**src/rtl/maltsev_op_pkg.sv**
```systemverilog
// maltsev_op_pkg -- definitions shared by the Maltsev operation blocks.
//
// Contents:
//   op_state_t / ST_IDLE / ST_BUSY : operation FSM encoding (IDLE=0, BUSY=1)
//   RD_IDLE / RD_BUSY              : levels of the RD handshake output
//   clog2()                        : constant-evaluable ceiling log2 used to
//                                    size selector and counter fields
package maltsev_op_pkg;

   typedef logic [0:0] op_state_t;

   localparam op_state_t ST_IDLE = 1'b0;
   localparam op_state_t ST_BUSY = 1'b1;

   localparam logic RD_IDLE = 1'b1;
   localparam logic RD_BUSY = 1'b0;

   // Smallest r with 2**r >= n; returns 0 for n <= 1.
   function automatic int clog2(input int n);
      int r;
      r = 0;
      while ((32'sd1 <<< r) < n) begin
         r = r + 1;
      end
      return r;
   endfunction

endpackage

```
**src/rtl/st_edge_det.sv**
```systemverilog
// st_edge_det -- start-request detector shared by the Maltsev operation blocks.
//
// Ports:
//   CLK  in  clock, rising edge active
//   RST  in  asynchronous active-low reset
//   ST   in  start level from the requester
//   REQ  out 1 while ST=1 and the previous sampled ST was 0; the owning
//            block treats REQ at a rising CLK edge as one start request
module st_edge_det
   import maltsev_op_pkg::*;
(
   input  logic CLK,
   input  logic RST,
   input  logic ST,
   output logic REQ
);

   logic st_old_d;
   logic st_old_q;

   // Next value of the previous-ST sample.
   always_comb begin
      st_old_d = ST;
   end

   // Previous-ST register; cleared on reset so ST already high at release is a request.
   always_ff @(posedge CLK or negedge RST) begin
      if (!RST) begin
         st_old_q <= 1'b0;
      end else begin
         st_old_q <= st_old_d;
      end
   end

   // Kept combinational so the owning block acts on the very edge that sees the 0->1 step.
   assign REQ = ST & ~st_old_q;

endmodule

```
**src/rtl/operation_proj_n.sv**
```systemverilog
// operation_proj_n -- projection operator of the Maltsev operation library.
// On a start request it captures operand channel SEL of IN into RES and
// raises RD LAT cycles after the accepting edge.
//
// Parameters: BW (word width), NIN (channel count, >=2), LAT (latency, >=1),
//             SW (SEL width, derived from NIN).
// Ports:
//   CLK   in   clock, rising edge active
//   RST   in   asynchronous active-low reset
//   ST    in   start level; 0->1 step sampled on CLK requests an operation
//   SEL   in   SW      operand index, sampled on the accepting edge
//   IN    in   NIN*BW  flattened operands, channel k = IN[k*BW +: BW]
//   RES   out  BW      result register
//   RD    out  1 = idle and RES valid
//   ERR   out  last accepted operation had SEL >= NIN
//   OVR   out  sticky: a start request arrived while busy
//   OPCNT out  16-bit accepted-operation counter, present only when the
//              macro OPERATION_PROJ_N_CNT_EN is defined
module operation_proj_n
   import maltsev_op_pkg::*;
#(
   parameter int BW  = 16,
   parameter int NIN = 2,
   parameter int LAT = 1,
   parameter int SW  = clog2(NIN)
) (
   input  logic              CLK,
   input  logic              RST,
   input  logic              ST,
   input  logic [SW-1:0]     SEL,
   input  logic [NIN*BW-1:0] IN,
   output logic [BW-1:0]     RES,
   output logic              RD,
   output logic              ERR,
   output logic              OVR
`ifdef OPERATION_PROJ_N_CNT_EN
   ,
   output logic [15:0]       OPCNT
`endif
);

   // Counter holds at most LAT-1; keep at least one bit for LAT=1.
   localparam int CW = (LAT > 1) ? clog2(LAT) : 1;
   localparam logic [CW-1:0] CNT_INIT = CW'(LAT - 1);

   logic            req_s;
   logic            sel_ok_s;
   logic [BW-1:0]   mux_s;

   op_state_t       state_d, state_q;
   logic [CW-1:0]   cnt_d,   cnt_q;
   logic [BW-1:0]   res_d,   res_q;
   logic            rd_d,    rd_q;
   logic            err_d,   err_q;
   logic            ovr_d,   ovr_q;

   st_edge_det u_st_edge_det (
      .CLK (CLK),
      .RST (RST),
      .ST  (ST),
      .REQ (req_s)
   );

   // Codes NIN..2**SW-1 are invalid; there is no wrap-around onto real channels.
   assign sel_ok_s = (32'(SEL) < 32'(NIN));

   // Channel mux; evaluates to zero for an invalid index.
   always_comb begin
      mux_s = '0;
      for (int k = 0; k < NIN; k++) begin
         mux_s = (32'(SEL) == 32'(k)) ? IN[k*BW +: BW] : mux_s;
      end
   end

   // Operation FSM: capture on an idle request, then count down the latency.
   always_comb begin
      state_d = state_q;
      cnt_d   = cnt_q;
      res_d   = res_q;
      rd_d    = rd_q;
      err_d   = err_q;
      ovr_d   = ovr_q;
      case (state_q)
         ST_IDLE: begin
            if (req_s) begin
               res_d   = mux_s;
               err_d   = ~sel_ok_s;
               rd_d    = RD_BUSY;
               cnt_d   = CNT_INIT;
               state_d = ST_BUSY;
            end else begin
               state_d = ST_IDLE;
            end
         end
         ST_BUSY: begin
            // A request here is dropped, including one on the edge that ends the operation.
            if (req_s) begin
               ovr_d = 1'b1;
            end else begin
               ovr_d = ovr_q;
            end
            if (cnt_q == '0) begin
               rd_d    = RD_IDLE;
               state_d = ST_IDLE;
            end else begin
               cnt_d = cnt_q - CW'(1);
            end
         end
         default: begin
            state_d = ST_IDLE;
            rd_d    = RD_IDLE;
            cnt_d   = '0;
         end
      endcase
   end

   // State and output registers.
   always_ff @(posedge CLK or negedge RST) begin
      if (!RST) begin
         state_q <= ST_IDLE;
         cnt_q   <= '0;
         res_q   <= '0;
         rd_q    <= RD_IDLE;
         err_q   <= 1'b0;
         ovr_q   <= 1'b0;
      end else begin
         state_q <= state_d;
         cnt_q   <= cnt_d;
         res_q   <= res_d;
         rd_q    <= rd_d;
         err_q   <= err_d;
         ovr_q   <= ovr_d;
      end
   end

   assign RES = res_q;
   assign RD  = rd_q;
   assign ERR = err_q;
   assign OVR = ovr_q;

`ifdef OPERATION_PROJ_N_CNT_EN
   logic        accept_s;
   logic [15:0] opcnt_d, opcnt_q;

   assign accept_s = req_s & (state_q == ST_IDLE);

   // Accepted-operation count; wraps naturally at 16 bits.
   always_comb begin
      if (accept_s) begin
         opcnt_d = opcnt_q + 16'd1;
      end else begin
         opcnt_d = opcnt_q;
      end
   end

   // Operation counter register.
   always_ff @(posedge CLK or negedge RST) begin
      if (!RST) begin
         opcnt_q <= 16'd0;
      end else begin
         opcnt_q <= opcnt_d;
      end
   end

   assign OPCNT = opcnt_q;
`endif

endmodule

```
**config.mk**
```make
export PLATFORM = asap7
export DESIGN_NAME = operation_proj_n
export DESIGN_NICKNAME = d
export VERILOG_FILES = /design/src/rtl/maltsev_op_pkg.sv /design/src/rtl/st_edge_det.sv /design/src/rtl/operation_proj_n.sv
export SDC_FILE = /design/constraint.sdc
export NUM_CORES = 1
export LEC_CHECK = 0
export ABC_CLOCK_PERIOD_IN_PS = 400
export BUFFER_PORTS_ARGS = -buffer_cell BUFx2_ASAP7_75t_R
export CAP_MARGIN = 15
export CORE_MARGIN = 1
export CORE_UTILIZATION = 52
export CORNER = BC
export CTS_BUF_LIST = BUFx4_ASAP7_75t_R BUFx8_ASAP7_75t_R BUFx16f_ASAP7_75t_R
export DETAILED_ROUTE_END_ITERATION = 10
export PLACE_DENSITY = 0.86
export SYNTH_ARGS = -nofsm -noshare
export SYNTH_HDL_FRONTEND = slang
export SYNTH_SLANG_ARGS = --single-unit
```
**constraint.sdc**
```tcl
# times in ps, capacitances in fF
create_clock -name CLK -period 400 [get_ports CLK]
set_clock_uncertainty 20 [all_clocks]
set_input_delay 60 -clock CLK [delete_from_list [all_inputs] [get_ports CLK]]
set_output_delay 60 -clock CLK [all_outputs]
set_load 1 [all_outputs]
```
==> results.md <==
- Clock root buffer: BUFx4
- Leak Pwr: slightly above 10 nW
- Post-CTS Setup Inserts: 0
- Final ANT Viol Nets: 0
- Clock power frac: 26.9%
- Warnings from Yosys: 1
- PnR worst setup slack: just under 200 ps
- Die W: about 7.5 um
- Top post-synthesis cells by area: DFFASRHQNx1 48%, AOI21x1 12%, OA211x2 12%, INVx1 9.7%, NAND2x1 8.9%
- # DRC: 0
- Router iterations before antenna repair: 4
- Worst Setup SP: u_st_edge_det.st_old_q
- Share of cells above drive strength 1: between 40% and 50%
- Vias post-DR: 1189
- Post-synthesis cell type count: 14
- Crit Path Max Fanout: 17
- RR Startpoint: u_st_edge_det.st_old_q
- Slew HR: 69.9%
- Placed wire-length estimate: between 200 and 250 um
- Startpoint types: register
- Fin nets: roughly 220
- Period minus WS final: 207 ps
- Combinational Power Share: 26.4%
- Sw power: 0.0555 mW
- First-pass GRT wire length: 479 um
- Worst Hold Launch: ST
- Pwr Density: 8980 mW/mm^2
- Seq/Total Area, Yosys: about 48%
- Endpoint class of the critical path: register
- Area after DPL: just over 20 um^2
- Sequential Power Share: 46.7%
- Die area: ~56 um^2
- Final Cell Area: 21.3 um^2
- Switching Share: 29.1%
- Total I/O pin count: 55
- Slowest cell on the critical path: DFFASRHQNx1
- GPL Wtd Cong: 0.482
- Area of the multi-input gates: 5.57 um^2
- Ys flop type: DFFASRHQNx1
- Mapped Cells: 117
- WP data arrival: roughly 210 ps
- WL final: 283 um
- Die height: 7.51 um
- Core area: 29.5 um^2
- H-tree levels: 1
- HP Class: in -> reg
- MaxCap Viol Count: 0
- Count leader, synth: INVx1
- Least-Margin Pin Slew: 96.2 ps
- Final worst-path cycle share: around 52%
- Worst VDD drop: between 5000 and 6000 uV
- DR vias/cell: roughly 5.3
- CTS tree: done
- Synthesized flop and latch total: 20
- Area leader, netlist: DFFASRHQNx1
- Outcome: finished clean
- CP required: 404 ps
- Top cell type's share of synthesized area: between 40% and 50%
- Detailed Route Iter0 Violations: 33
- Cell row count: 20
- Fill count: ~160
- Synth top cells by count: 35 x INVx1, 20 x DFFASRHQNx1, 16 x AOI21x1, 16 x NAND2x1, 16 x OA211x2
- Sink Count: 20
- Crit-path cells: NAND2x2 -> OR2x2 -> INVx8 -> OA211x2 -> AOI21x1
- PostCTS Resize Cnt: 0
- Initial core utilization: 53.7%
- Final setup violation count: 0
- RSZ-0062 raised after global routing: false
- Pre-CTS WS: 173 ps
- Port bufs: 53
- Fin. Hold Viols: 0
- Clock transition at path regs: 16 ps
- Vias in the first global route: 1271
- Reg2Reg Setup Slack: between 150 and 200 ps
- Area Growth Syn to Fin: 34.5%
- Largest net degree at the start of global routing: 33
- Max-slew violations: 0
- Mapped cell area: between 15 and 20 um^2
- Critical path class: reg -> reg
- Post-DR wirelength/cell: between 1 and 1.5 um
- Ant. Diodes: 0
- Critical Path Max Stage Delay: around 47 ps
- Fmax: approximately 4800 MHz
- Top Family by Delay on Critical Path: simple AND/OR/NAND/NOR gates
- Hold_buf cts: 0
- Syn Area/Cell: about 0.14 um^2
- Register area: 7.58 um^2
- Clock Tree Buf Depth: 2
- Async set-reset flop share out of synthesis: 100%
- Setup TNS: 0 ps
- Global Route Usage Sum: 6.42%
- Inserted Clock Buffers: 3
- Internal power: 0.135 mW
- GRT overflow: 0
- Total Power: 0.191 mW
- WP buf/inv: 1
- Clock Latency Late Sink: 38 ps
logic make-up after synthesis:
logic type | Yosys count | synth area share, %
compound gates | 34 | 24.9
other cells | 2 | 0.554
simple gates | 18 | 10.3
flops | 20 | 48.0
buf+inv | 43 | 16.2
final cells by class:
type | count | area share (%)
Sequential cell | 20 | 35.7
Multi-Input combinational cell | 52 | 26.2
Timing Repair Buffer | 53 | 18.2
Inverter | 36 | 7.89
Tap cell | 40 | 5.49
Tie cell | 21 | 4.32
Clock buffer | 4 | 2.26
cells in the final DEF, fill, tap and decap left out:
cell         netlist  final
AO21x1             1      1
AOI21x1           16     16
BUFx2              5     53
BUFx4              0      3
BUFx8              0      1
DFFASRHQNx1       20     20
INVx1             35     35
INVx8              1      1
NAND2x1           16     16
NAND2x2            1      1
OA211x2           16     16
OAI21x1            1      1
OR2x2              1      1
TIEHIx1            1     20
TIELOx1            1      1
power by group through the flow:
stage / Sequential (mW) / Combinational [mW] / Clock [mW]
floorplan: 0.0898 / 0.0298 / 0
global placement: 0.0909 / 0.0501 / 0
detailed placement: 0.0910 / 0.0510 / 0
CTS: 0.0893 / 0.0510 / 0.0524
global route: 0.0899 / 0.0536 / 0.0542
finish: 0.0892 / 0.0504 / 0.0513
per-layer routing:
metal	vias up	routed length, um	global-route usage, %
M4	35	28	3.45
M1	472	-	-
M3	68	143	13.5
M5	0	32	4.41
M7	-	0	0
M2	614	78	10.2
M6	0	0	0
stage by stage:
| step | util [%] | hold slack [ps] | std cells |
|---|---|---|---|
| floorplan | - | 14.2 | 136 |
| global placement | 70.5 | 17.0 | 222 |
| detailed placement | 70.5 | 17.6 | 222 |
| CTS | 72.2 | 1.81 | 226 |
| global route | 72.2 | 0.799 | 226 |
| finish | 72.2 | 2.21 | 226 |
state kept, by name (all words and copies together) (netlist names):
register / cells
OVR: 1
RD: 1
RES: 16
state_q: 1
u_st_edge_det.st_old_q: 1
final timing paths:
kind / to / cells past startpoint
max: RES[1] / 5
min: u_st_edge_det.st_old_q / 1
max reg2reg: RES[1] / 5
min reg2reg: OVR / 1
max in group asynchronous: RD / 1
min in group asynchronous: RES[14] / 1
Note: power is estimated with default switching activity, not from simulation.
